**src/rtl/demux4_reg_if.sv**
```systemverilog
// demux4_reg_if: sample input, channel registers and status for the registered 1-to-4 demux
interface demux4_reg_if #(parameter int WIDTH = 1);
    logic [WIDTH-1:0] in;
    logic             in_valid;
    logic [1:0]       sel;
    logic             auto;
    logic [WIDTH-1:0] o1, o2, o3, o4;
    logic [3:0]       v;
    logic             frame;
    logic [1:0]       ptr;
    modport master (output in, in_valid, sel, auto, input o1, o2, o3, o4, v, frame, ptr);
    modport slave (input in, in_valid, sel, auto, output o1, o2, o3, o4, v, frame, ptr);
endinterface

```
**src/rtl/demux4_reg.sv**
```systemverilog
// demux4_reg: steers each sample into one of four held registers by sel or a round-robin pointer
module demux4_reg #(parameter int WIDTH = 1) (
    input logic         clk,
    input logic         rst,
    demux4_reg_if.slave bus
);
    logic [WIDTH-1:0] r [4];
    logic [3:0]       v_q;
    logic             frame_q;
    logic [1:0]       ptr_q;
    logic [1:0]       ch;
    assign ch = bus.auto ? ptr_q : bus.sel;
    always_ff @(posedge clk or posedge rst)
        if (rst) begin
            r       <= '{default: '0};
            v_q     <= '0;
            frame_q <= 1'b0;
            ptr_q   <= '0;
        end else begin
            v_q     <= bus.in_valid ? 4'b0001 << ch : 4'b0000;
            frame_q <= bus.auto && bus.in_valid && ptr_q == 2'd3;
            // leaving auto mode abandons any partial frame
            ptr_q   <= !bus.auto ? 2'd0 : bus.in_valid ? ptr_q + 2'd1 : ptr_q;
            if (bus.in_valid) r[ch] <= bus.in;
        end
    assign bus.o1    = r[0];
    assign bus.o2    = r[1];
    assign bus.o3    = r[2];
    assign bus.o4    = r[3];
    assign bus.v     = v_q;
    assign bus.frame = frame_q;
    assign bus.ptr   = ptr_q;
endmodule

```
**src/flat_wrapper.sv**
```systemverilog
// flat-port wrapper written by rule: the top's interface ports become plain ports
module demux4_reg_flat 
#(parameter int WIDTH = 1)
  (clk, rst, bus_in, bus_in_valid, bus_sel, bus_auto, bus_o1, bus_o2, bus_o3, bus_o4, bus_v, bus_frame, bus_ptr);
  demux4_reg_if #(.WIDTH(WIDTH)) bus_i ();
  input logic clk;
  input logic rst;
  input wire logic [$bits(bus_i.in)-1:0] bus_in;
  input wire logic [$bits(bus_i.in_valid)-1:0] bus_in_valid;
  input wire logic [$bits(bus_i.sel)-1:0] bus_sel;
  input wire logic [$bits(bus_i.auto)-1:0] bus_auto;
  output wire logic [$bits(bus_i.o1)-1:0] bus_o1;
  output wire logic [$bits(bus_i.o2)-1:0] bus_o2;
  output wire logic [$bits(bus_i.o3)-1:0] bus_o3;
  output wire logic [$bits(bus_i.o4)-1:0] bus_o4;
  output wire logic [$bits(bus_i.v)-1:0] bus_v;
  output wire logic [$bits(bus_i.frame)-1:0] bus_frame;
  output wire logic [$bits(bus_i.ptr)-1:0] bus_ptr;
  assign bus_i.in = bus_in;
  assign bus_i.in_valid = bus_in_valid;
  assign bus_i.sel = bus_sel;
  assign bus_i.auto = bus_auto;
  assign bus_o1 = bus_i.o1;
  assign bus_o2 = bus_i.o2;
  assign bus_o3 = bus_i.o3;
  assign bus_o4 = bus_i.o4;
  assign bus_v = bus_i.v;
  assign bus_frame = bus_i.frame;
  assign bus_ptr = bus_i.ptr;
  demux4_reg #(.WIDTH(WIDTH)) u_core (.clk(clk), .rst(rst), .bus(bus_i));
endmodule
```
**config.mk**
```make
export PLATFORM = asap7
export DESIGN_NAME = demux4_reg_flat
export DESIGN_NICKNAME = d
export VERILOG_FILES = /design/src/rtl/demux4_reg_if.sv /design/src/rtl/demux4_reg.sv /design/src/flat_wrapper.sv
export SDC_FILE = /design/constraint.sdc
export NUM_CORES = 1
export LEC_CHECK = 0
export ABC_CLOCK_PERIOD_IN_PS = 340
export BUFFER_PORTS_ARGS = -buffer_cell BUFx2_ASAP7_75t_R
export CORE_AREA = 1 1 5.1 5.3
export CORNER = TC
export CTS_CLUSTER_SIZE = 16
export DETAILED_ROUTE_END_ITERATION = 16
export DIE_AREA = 0 0 6.1 6.3
export PLACE_DENSITY = 0.88
export SLEW_MARGIN = 10
export SYNTH_ARGS = -nofsm -noshare
export SYNTH_HDL_FRONTEND = slang
export SYNTH_SLANG_ARGS = --single-unit
```
**constraint.sdc**
```tcl
# times in ps, capacitances in fF
create_clock -name clk -period 340 [get_ports clk]
set_input_delay 34 -clock clk [delete_from_list [all_inputs] [get_ports clk]]
set_output_delay 34 -clock clk [all_outputs]
set_load 5 [all_outputs]
```
==> reports/results.tsv, run 1 <==
stage	metric	value	unit
die	I/O pins	18	
setup_path	crit path launch type	register	
placed_design	RD Place Congestion	0.495	
hold_path	Hold Path Class	primary input to async pin	
route	number of DRC violations after detailed-routing iteration 0	1	
setup_path	CP Capture Type	output port	
cts	CTS root buf	BUFx2	
setup_path	Req. time, crit path	306	ps
route	drt pass-1 iters	2	
route	Post-Route WL	122	um
setup_path	max incr delay on CP	90	ps
power	PD cells	8660	nW/um2
grt	first-pass GRT wire length	230	um
sta	max-slew violation total from the final report	0	
cts	Post-CTS Setup Bufs	0	
grt	GRT Util Overall	0.0479	
grt	fraction of M4 tracks used by global routing	0.0333	
setup_path	reg-to-reg startpoint	u_core.bus.ptr[0]	
setup_path	CP Cell Sequence	INVx5, BUFx2	
finish	Syn-to-layout area delta	31.7	%
placed_design	HPWL Detailed	104	um
finish	# fillers	104	
synth	Seq cells post-synth	11	
route	Routed WL per cell	1.04	um
finish	Nets	95	
cts	CTS tree	done	
setup_path	worst path arrival time	176	ps
sta	Slew @ Worst Pin	88.0	ps
die	Die ar.	38.4	um2
die	initial core utilization	0.496	
power	Leak Pwr	7.03	nW
setup_path	reg2reg end	u_core.bus.o4	
setup_path	CP max-delay cell	DFFASRHQNx1	
route	via count	548	
grt	pin count of the biggest net entering global routing	12	
cts	Max clock buf depth	2	
finish	Antenna Cells	0	
setup_path	worst setup path class	register to output port	
die	Die H	6.30	um
placed_design	# port buffers	17	
finish	Final Util	0.653	
synth	Ys Warns	1	
synth	sequential area share after synthesis	0.513	
route	vias per cell	4.68	
route	drc violations	0	
grt	GRT M3 Usage	0.0895	
cts	# resized after CTS	0	
die	core area	16.4	um2
setup_path	CP max FO	5	
cts	cts-stage hold buffer count	0	
die	Rows	15	
sta	Clock Skew	2.43	ps
die	Die W	6.10	um
sta	period utilization	0.617	
sta	min cycle time layout	210	ps
synth	Avg Inst Size Synth	0.140	um2
finish	share of layout cells above drive strength 1	0.379	
cts	CTS buffer count	3	
grt	gr busiest metal	M2	
grt	vias in the first global route	551	
sta	setup TNS	0	ps
cts	H-tree levels	1	
run_status	status	finished, final reports clean	
cts	CTS sink count	11	
sta	Max Clk Rate	4760	MHz
cts	worst skew pair latency	39	ps
sta	unrepaired setup endpoints after global routing	no	
synth	Synth Instances	58	
route	post-route ant nets	0	
run	max-cap violations	0	
setup_path	CP startpoint	u_core.bus.ptr[0]	
cts	clock-pin transition on the worst setup and hold timing paths	20	ps
synth	Yosys cell types	21	
synth	Mapped Area	8.14	um2
sta	Worst slew margin	0.725	
setup_path	r2r setup slk	132	ps
grt	total congestion overflow	0	
sta	final setup vio count	0	
setup_path	reg2reg path depth	4	
sta	Fin. Hold Viols	0	
grt	GRT M2 Usage	0.0901	
power	IR drop worst, VDD	0.00299	V
[sequential cells by signal (all words and copies together), names as in the netlist]
| register | count |
|---|---|
| u_core.bus.o1 | 1 |
| u_core.bus.frame | 1 |
| u_core.bus.v | 4 |
| u_core.bus.o3 | 1 |
| u_core.bus.ptr | 2 |
| u_core.bus.o2 | 1 |
| u_core.bus.o4 | 1 |
[critical path: cells and delay by family, from the launching register on]
family | cells | cell delay, ps
buffers and inverters | 2 | 46
DFF | 1 | 90
[through the flow]
| stage | power [mW] | setup slack [ps] | cells | hold WS (ps) | area (um2) |
|---|---|---|---|---|---|
| detailed placement | 0.0701 | 135 | 113 | 57.0 | 10.4 |
| floorplan | 0.0616 | 124 | 68 | 35.6 | 8.57 |
| CTS | 0.0935 | 130 | 117 | 11.3 | 10.7 |
| global placement | 0.0697 | 138 | 113 | 57.0 | 10.4 |
| global route | 0.0964 | 123 | 117 | 11.7 | 10.7 |
| finish | 0.0928 | 130 | 117 | 10.8 | 10.7 |
[cell usage after synthesis]
library cell | instances | area share
TIEHIx1 | 1 | 0.0054
NAND2x2 | 2 | 0.036
OR2x6 | 1 | 0.022
OR4x1 | 2 | 0.025
BUFx4f | 1 | 0.014
OAI21x1 | 1 | 0.014
INVx1 | 16 | 0.086
INVx5 | 1 | 0.013
INVx3 | 1 | 0.0090
BUFx6f | 1 | 0.018
NAND3x1 | 1 | 0.020
OR3x1 | 4 | 0.043
AND4x2 | 1 | 0.014
DFFASRHQNx1 | 11 | 0.51
AO21x1 | 4 | 0.043
XNOR2x2 | 1 | 0.020
OA21x2 | 4 | 0.050
AND2x2 | 1 | 0.011
NAND2x1 | 2 | 0.022
AND4x1 | 1 | 0.013
AND3x1 | 1 | 0.011
[worst max-delay path by stage]
| stage | to | depth (start not counted) |
|---|---|---|
| final | bus_ptr[0] | 2 |
| after global routing | bus_ptr[0] | 2 |
| after CTS | bus_ptr[0] | 2 |
| after detailed placement | u_core.bus.o4 | 4 |
| after global placement | u_core.bus.o4 | 4 |
| after floorplan | u_core.bus.o4 | 5 |
[layout by cell type (no fill, tap or decap), drive strengths merged, types with 2 or more instances in the layout]
master / count
AO21: 4
AND4: 2
INV: 18
NAND2: 4
DFFASRHQN: 11
OA21: 4
OR4: 2
OR3: 4
TIEHI: 11
BUF: 21
[area by class of cell]
class / instances / area [um2] / area share
well taps: 30 / 0.875 / 0.0816
flip-flops and latches: 11 / 4.17 / 0.389
tie cells: 11 / 0.481 / 0.0449
inverters: 18 / 0.875 / 0.0816
multi-input cells: 26 / 2.78 / 0.260
repair buffers: 17 / 1.24 / 0.116
clock buffers: 4 / 0.292 / 0.0272
[power by group]
part | internal (mW) | leakage, nW | total, mW | switching (mW)
sequential | 0.0347 | 1.81 | 0.0377 | 0.00297
combinational | 0.0125 | 4.95 | 0.0313 | 0.0188
clock | 0.0119 | 0.273 | 0.0237 | 0.0118
total | 0.0591 | 7.03 | 0.0928 | 0.0336
[per-layer routing]
layer | share of wire | wire length [um]
M7 | 0 | 0
M6 | 0 | 0
M5 | 0.033 | 4
M4 | 0.12 | 15
M3 | 0.49 | 60
M2 | 0.34 | 41
[cells by family after synthesis]
family                 count (synthesis)  share of synthesized area
buffers and inverters                 20                      0.140
AND/OR/NAND/NOR                       16                      0.215
flip-flops                            11                      0.513
AO/OA/AOI/OAI                          9                      0.108
XOR/XNOR                               1                     0.0197
other                                  1                    0.00538
(Power assumes the default switching activity.)
==> run 2, diff against run 1 <==
Settings changed: ABC_CLOCK_PERIOD_IN_PS 340 to 170, CORE_AREA 1 1 5.1 5.3 to unset, CORE_UTILIZATION set to 45, DIE_AREA 0 0 6.1 6.3 to unset, PLACE_DENSITY 0.88 to 0.85.
Clock period 340 ps to 170 ps, I/O delays scaled along.
==> run 2 against run 1 <==
The run now ends with negative setup slack unresolved. Wire length rose by 23%. Clock power grew to 2.9 times the previous value. Power grew 140%. Count of clock-buffer cells in the layout unchanged. Largest cell class unchanged. Combinational power increased to 2.5 times the previous value. Highest routed layer unchanged. Worst hold slack worse by 7.0 ps. First-iteration DRC count increased to 6.0 times the previous value. Sequential power rose by 95%. Clock skew rose by 0.95 ps. Non-clock buffer count rose by 9. Register-to-register slack worse by 150 ps.
==> reports/results.tsv, run 2 (synthesis results as in run 1) <==
stage	metric	value	unit	change
run_status	status	finished with violations		
run_status	failing checks	negative setup slack		
cts	CTS buffer count	3		unchanged
cts	clock-pin transition on the worst setup and hold timing paths	23	ps	+3 ps
power	Leak Pwr	9.36	nW	+33%
sta	Worst slew margin	0.705		-0.0197
cts	CTS tree	done		
finish	Register Area	4.17	um2	unchanged
hold_path	Hold Path Class	primary input to register		
sta	min cycle time layout	193	ps	
grt	total congestion overflow	0		unchanged
setup_path	worst setup path class	register to register		
setup_path	Req. time, crit path	194	ps	-112 ps
sta	Fin. Hold Viols	0		unchanged
die	core area	17.1	um2	+4.0%
sta	setup TNS	-111	ps	-111 ps
placed_design	RD Place Congestion	0.486		-1.7%
finish	Antenna Cells	0		unchanged
route	drc violations	0		unchanged
placed_design	# port buffers	17		unchanged
grt	first-pass GRT wire length	245	um	+6.5%
finish	Non-Filler Instances	126		+7.7%
finish	Nets	104		+9.5%
finish	Syn-to-layout area delta	47.3	%	
finish	Largest register FFs	4		unchanged
finish	share of layout cells above drive strength 1	0.438		+0.0582
route	number of DRC violations after detailed-routing iteration 0	6		+5
die	Die ar.	39.1	um2	+1.7%
run	max-cap violations	0		unchanged
cts	CTS sink count	11		unchanged
setup_path	worst path arrival time	217	ps	+41 ps
grt	pin count of the biggest net entering global routing	12		unchanged
cts	worst skew pair latency	41	ps	+2 ps
cts	H-tree levels	1		unchanged
route	post-route ant nets	0		unchanged
route	via count	627		+14%
setup_path	CP max FO	4		-1
placed_design	HPWL Detailed	111	um	+7.0%
cts	Max clock buf depth	2		unchanged
die	Rows	15		unchanged
sta	Slew @ Worst Pin	94.3	ps	+6.31 ps
power	PD cells	18500	nW/um2	+110%
cts	CTS root buf	BUFx2		
grt	GRT Util Overall	0.0548		+0.00685
finish	multi-input logic area	2.78	um2	unchanged
route	Routed WL per cell	1.19	um	+14%
sta	final setup vio count	9		+9
route	Post-Route WL	150	um	+23%
finish	Final Util	0.703		+0.0492
sta	max-slew violation total from the final report	0		unchanged
route	drt pass-1 iters	2		unchanged
placed_design	placed cell count	117		+3.5%
finish	# fillers	83		-20%
sta	unrepaired setup endpoints after global routing	yes		
sta	Clock Skew	3.38	ps	+0.949 ps
sta	period utilization	1.14		
sta	Max Clk Rate	5180	MHz	
power	IR drop worst, VDD	0.00503	V	+68%
route	vias per cell	4.98		+6.2%
setup_path	crit path launch type	register		
die	initial core utilization	0.477		-0.0191
setup_path	CP Capture Type	register		
placed_design	setup slack at placement	-17.9	ps	-153 ps
die	Die W	6.25	um	+2.5%
sta	setup slack after layout	-23.0	ps	-153 ps
finish	commonest non-fill, non-tap cells in the layout	20 x BUFx2, 16 x INVx1, 11 x DFFASRHQNx1, 11 x TIEHIx1, 6 x BUFx6f		
die	I/O pins	18		unchanged
grt	vias in the first global route	585		+6.2%
die	Die H	6.25	um	-0.78%
finish	most common cell after layout, fill and taps aside	BUFx2		
[run 2: through the flow]
step	hold WS [ps]	power (mW)	instance area, um2
after floorplan	18.6	0.123	8.57
after global placement	40.5	0.143	10.8
after detailed placement	41.3	0.144	10.8
after CTS	0.898	0.217	11.7
after global routing	2.00	0.228	12.0
final	3.83	0.221	12.0
[run 2: layer usage]
layer / vias up / wire length, um / part of all wire / track usage
M7: - / 0 / 0 / 0
M5: 0 / 5 / 0.033 / 0.0273
M2: 339 / 49 / 0.33 / 0.0950
M3: 39 / 75 / 0.50 / 0.112
M1: 240 / - / - / -
M4: 9 / 19 / 0.13 / 0.0359
M6: 0 / 0 / 0 / 0
[run 2: final cells by class]
type	instances	area share
tie	11	0.0401
inverter	18	0.0730
tap	30	0.0730
multi-input combinational	26	0.232
clock buffer	4	0.0353
timing repair buffer	26	0.198
sequential	11	0.348
[run 2: path summary, 6_finish.rpt]
check	from	end	slack [ps]	cells past startpoint
worst max register to register	u_core.bus.ptr[1]	u_core.bus.o4	-23	4
worst min-delay path	bus_auto	u_core.bus.ptr[1]	4	2
worst min register to register	u_core.bus.o4	u_core.bus.o4	72	2
min in group asynchronous	rst	u_core.bus.v[2]	10	3
max in group asynchronous	rst	u_core.bus.frame	136	3
worst max-delay path	u_core.bus.ptr[1]	u_core.bus.o4	-23	4
[run 2: report_power, final]
| part | internal (mW) | switching (mW) | leakage [nW] |
|---|---|---|---|
| Sequential | 0.0694 | 0.00400 | 1.81 |
| Clock | 0.0426 | 0.0270 | 0.512 |
| Combinational | 0.0354 | 0.0429 | 7.04 |
[run 2: worst max-delay path: stages, from the launching register on]
cell         delay (ps)
DFFASRHQNx1          78
INVx3                18
AND4x1               36
OR2x6                24
OA21x2               19
[run 2: what timing repair did]
item | CTS | global route
setup endpoints to repair | 9 | 12
pin swaps | 4 | 1
hold buffers | 1 | 1
gates resized for setup | 9 | 2
setup buffers | 1 | 2
hold endpoints to repair | 11 | 1
==> run 3, diff against run 2 <==
==> constraint.sdc (replaced) <==
# times in ps, capacitances in fF
create_clock -name clk -period 170 [get_ports clk]
set_input_delay 8.5 -clock clk [delete_from_list [all_inputs] [get_ports clk]]
set_output_delay 8.5 -clock clk [all_outputs]
set_load 5 [all_outputs]
==> run 3 against run 2 <==
The flow still finishes with violations (negative setup slack). Setup slack about the same. Utilization down 1.1 points. Clock power about the same. Worst hold slack worse by 2.6 ps. Maximum frequency about the same. Highest routed layer unchanged. Final cell count down 0.79%. First-iteration DRC count up 33%. Flip-flop and latch count unchanged. Critical path depth unchanged.
==> reports/results.tsv, run 3 (synthesis results as in run 1) <==
stage	metric	value	unit	change
setup_path	CP max FO	4		unchanged
route	drt pass-1 iters	2		unchanged
route	Post-Route WL	143	um	-4.7%
cts	CTS buffer count	3		unchanged
route	vias per cell	4.90		-1.6%
cts	CTS root buf	BUFx2		
sta	final setup vio count	9		unchanged
grt	fraction of M4 tracks used by global routing	0.0336		-0.00232
power	IR drop worst, VDD	0.00506	V	+0.48%
power	Tot Pwr	0.217	mW	-1.9%
finish	Largest register FFs	4		unchanged
sta	max-slew violation total from the final report	0		unchanged
run_status	status	finished with violations		
sta	Worst slew margin	0.707		+0.00175
placed_design	HPWL Detailed	111	um	unchanged
cts	CTS tree	done		
grt	GRT Util Overall	0.0537		-0.00101
sta	Slew @ Worst Pin	93.8	ps	-0.559 ps
die	Die ar.	39.1	um2	unchanged
placed_design	placed cell count	117		unchanged
grt	total congestion overflow	0		unchanged
die	Rows	15		unchanged
setup_path	crit path launch type	register		
sta	Max Clk Rate	5180	MHz	about the same
route	via count	612		-2.4%
sta	unrepaired setup endpoints after global routing	yes		
run_status	failing checks	negative setup slack		
grt	vias in the first global route	581		-0.68%
cts	clock-pin transition on the worst setup and hold timing paths	23	ps	about the same
placed_design	# port buffers	17		unchanged
cts	Max clock buf depth	2		unchanged
power	PD cells	18400	nW/um2	-0.35%
setup_path	Req. time, crit path	193	ps	about the same
route	post-route ant nets	0		unchanged
cts	worst skew pair latency	41	ps	about the same
grt	GRT M3 Usage	0.107		-0.00439
grt	gr busiest metal	M3		
hold_path	Hold Path Class	primary input to async pin		
finish	Nets	103		-0.96%
sta	min cycle time layout	193	ps	+0.0435 ps
cts	CTS sink count	11		unchanged
setup_path	CP Capture Type	register		
grt	GRT M2 Usage	0.0971		+0.00211
die	core area	17.1	um2	unchanged
die	Die H	6.25	um	unchanged
sta	setup slack after layout	-23.1	ps	-0.0435 ps
die	Die W	6.25	um	unchanged
sta	Fin. Hold Viols	0		unchanged
grt	pin count of the biggest net entering global routing	12		unchanged
finish	Antenna Cells	0		unchanged
route	Routed WL per cell	1.14	um	-3.9%
die	initial core utilization	0.477		unchanged
cts	H-tree levels	1		unchanged
sta	Clock Skew	3.63	ps	+0.256 ps
finish	Non-Filler Instances	125		-0.79%
die	I/O pins	18		unchanged
route	drc violations	0		unchanged
finish	most common cell after layout, fill and taps aside	BUFx2		
placed_design	DP Area	10.8	um2	unchanged
finish	# fillers	81		-2.4%
finish	final instance area	11.8	um2	-1.6%
route	number of DRC violations after detailed-routing iteration 0	8		+2
finish	commonest non-fill, non-tap cells in the layout	21 x BUFx2, 16 x INVx1, 11 x DFFASRHQNx1, 11 x TIEHIx1		
setup_path	worst path arrival time	216	ps	about the same
run	max-cap violations	0		unchanged
grt	first-pass GRT wire length	243	um	-0.82%
power	Leak Pwr	8.88	nW	-5.1%
finish	share of layout cells above drive strength 1	0.432		-0.00592
placed_design	RD Place Congestion	0.486		unchanged
setup_path	worst setup path class	register to register		
finish	Syn-to-layout area delta	45.0	%	
sta	period utilization	1.14		about the same
run 3: path summary, 6_finish.rpt:
check	startpoint	to	slack (ps)	depth (start not counted)
setup / recovery	u_core.bus.ptr[1]	u_core.bus.o4	-23	4
setup reg to reg	u_core.bus.ptr[1]	u_core.bus.o4	-23	4
max in group asynchronous	rst	u_core.bus.frame	144	3
hold / removal	rst	u_core.bus.v[0]	1	3
hold reg to reg	u_core.bus.o1	u_core.bus.o1	68	2
min in group clk	bus_sel[0]	u_core.bus.v[2]	1	3
run 3: where the power goes:
group	internal (mW)	switching, mW	leakage, nW
Combinational	0.0323	0.0416	6.56
Sequential	0.0694	0.00433	1.81
Clock	0.0426	0.0267	0.512
Total	0.144	0.0727	8.88
run 3: per-layer routing:
metal	vias to the layer above	wire, um
M1	238	-
M2	323	49
M3	42	69
M4	9	18
M5	0	5
M6	0	0
M7	-	0
run 3: critical path, cell delays in order (launching register included):
cell	delay (ps)
DFFASRHQNx1	80
INVx3	16
AND4x1	35
OR2x6	24
OA21x2	19
run 3: area by class of cell:
cell class	count	area, um2	area share
clock buffers	4	0.423	0.0358
inverters	18	0.875	0.0742
multi-input cells	26	2.78	0.236
flip-flops and latches	11	4.17	0.354
well taps	30	0.875	0.0742
tie cells	11	0.481	0.0408
repair buffers	25	2.19	0.185
run 3: timing repair:
action / CTS / global route
hold endpoints to repair: 14 / 0
endpoints found under the setup margin: 9 / 10
setup buffers: 1 / 0
cloned: 0 / 0
pin swaps: 3 / 3
hold buffers: 3 / 0
resized for setup: 7 / 2
run 3: per-stage QoR:
stage	setup TNS (ps)	setup WS, ps	util	hold WS, ps
floorplan	-141	-44.7	-	10.1
global placement	-30.7	-14.7	0.635	32.0
detailed placement	-40.9	-17.9	0.635	32.8
CTS	-80.4	-21.7	0.688	0.826
global route	-124	-25.2	0.691	1.43
finish	-90.2	-23.1	0.691	1.28
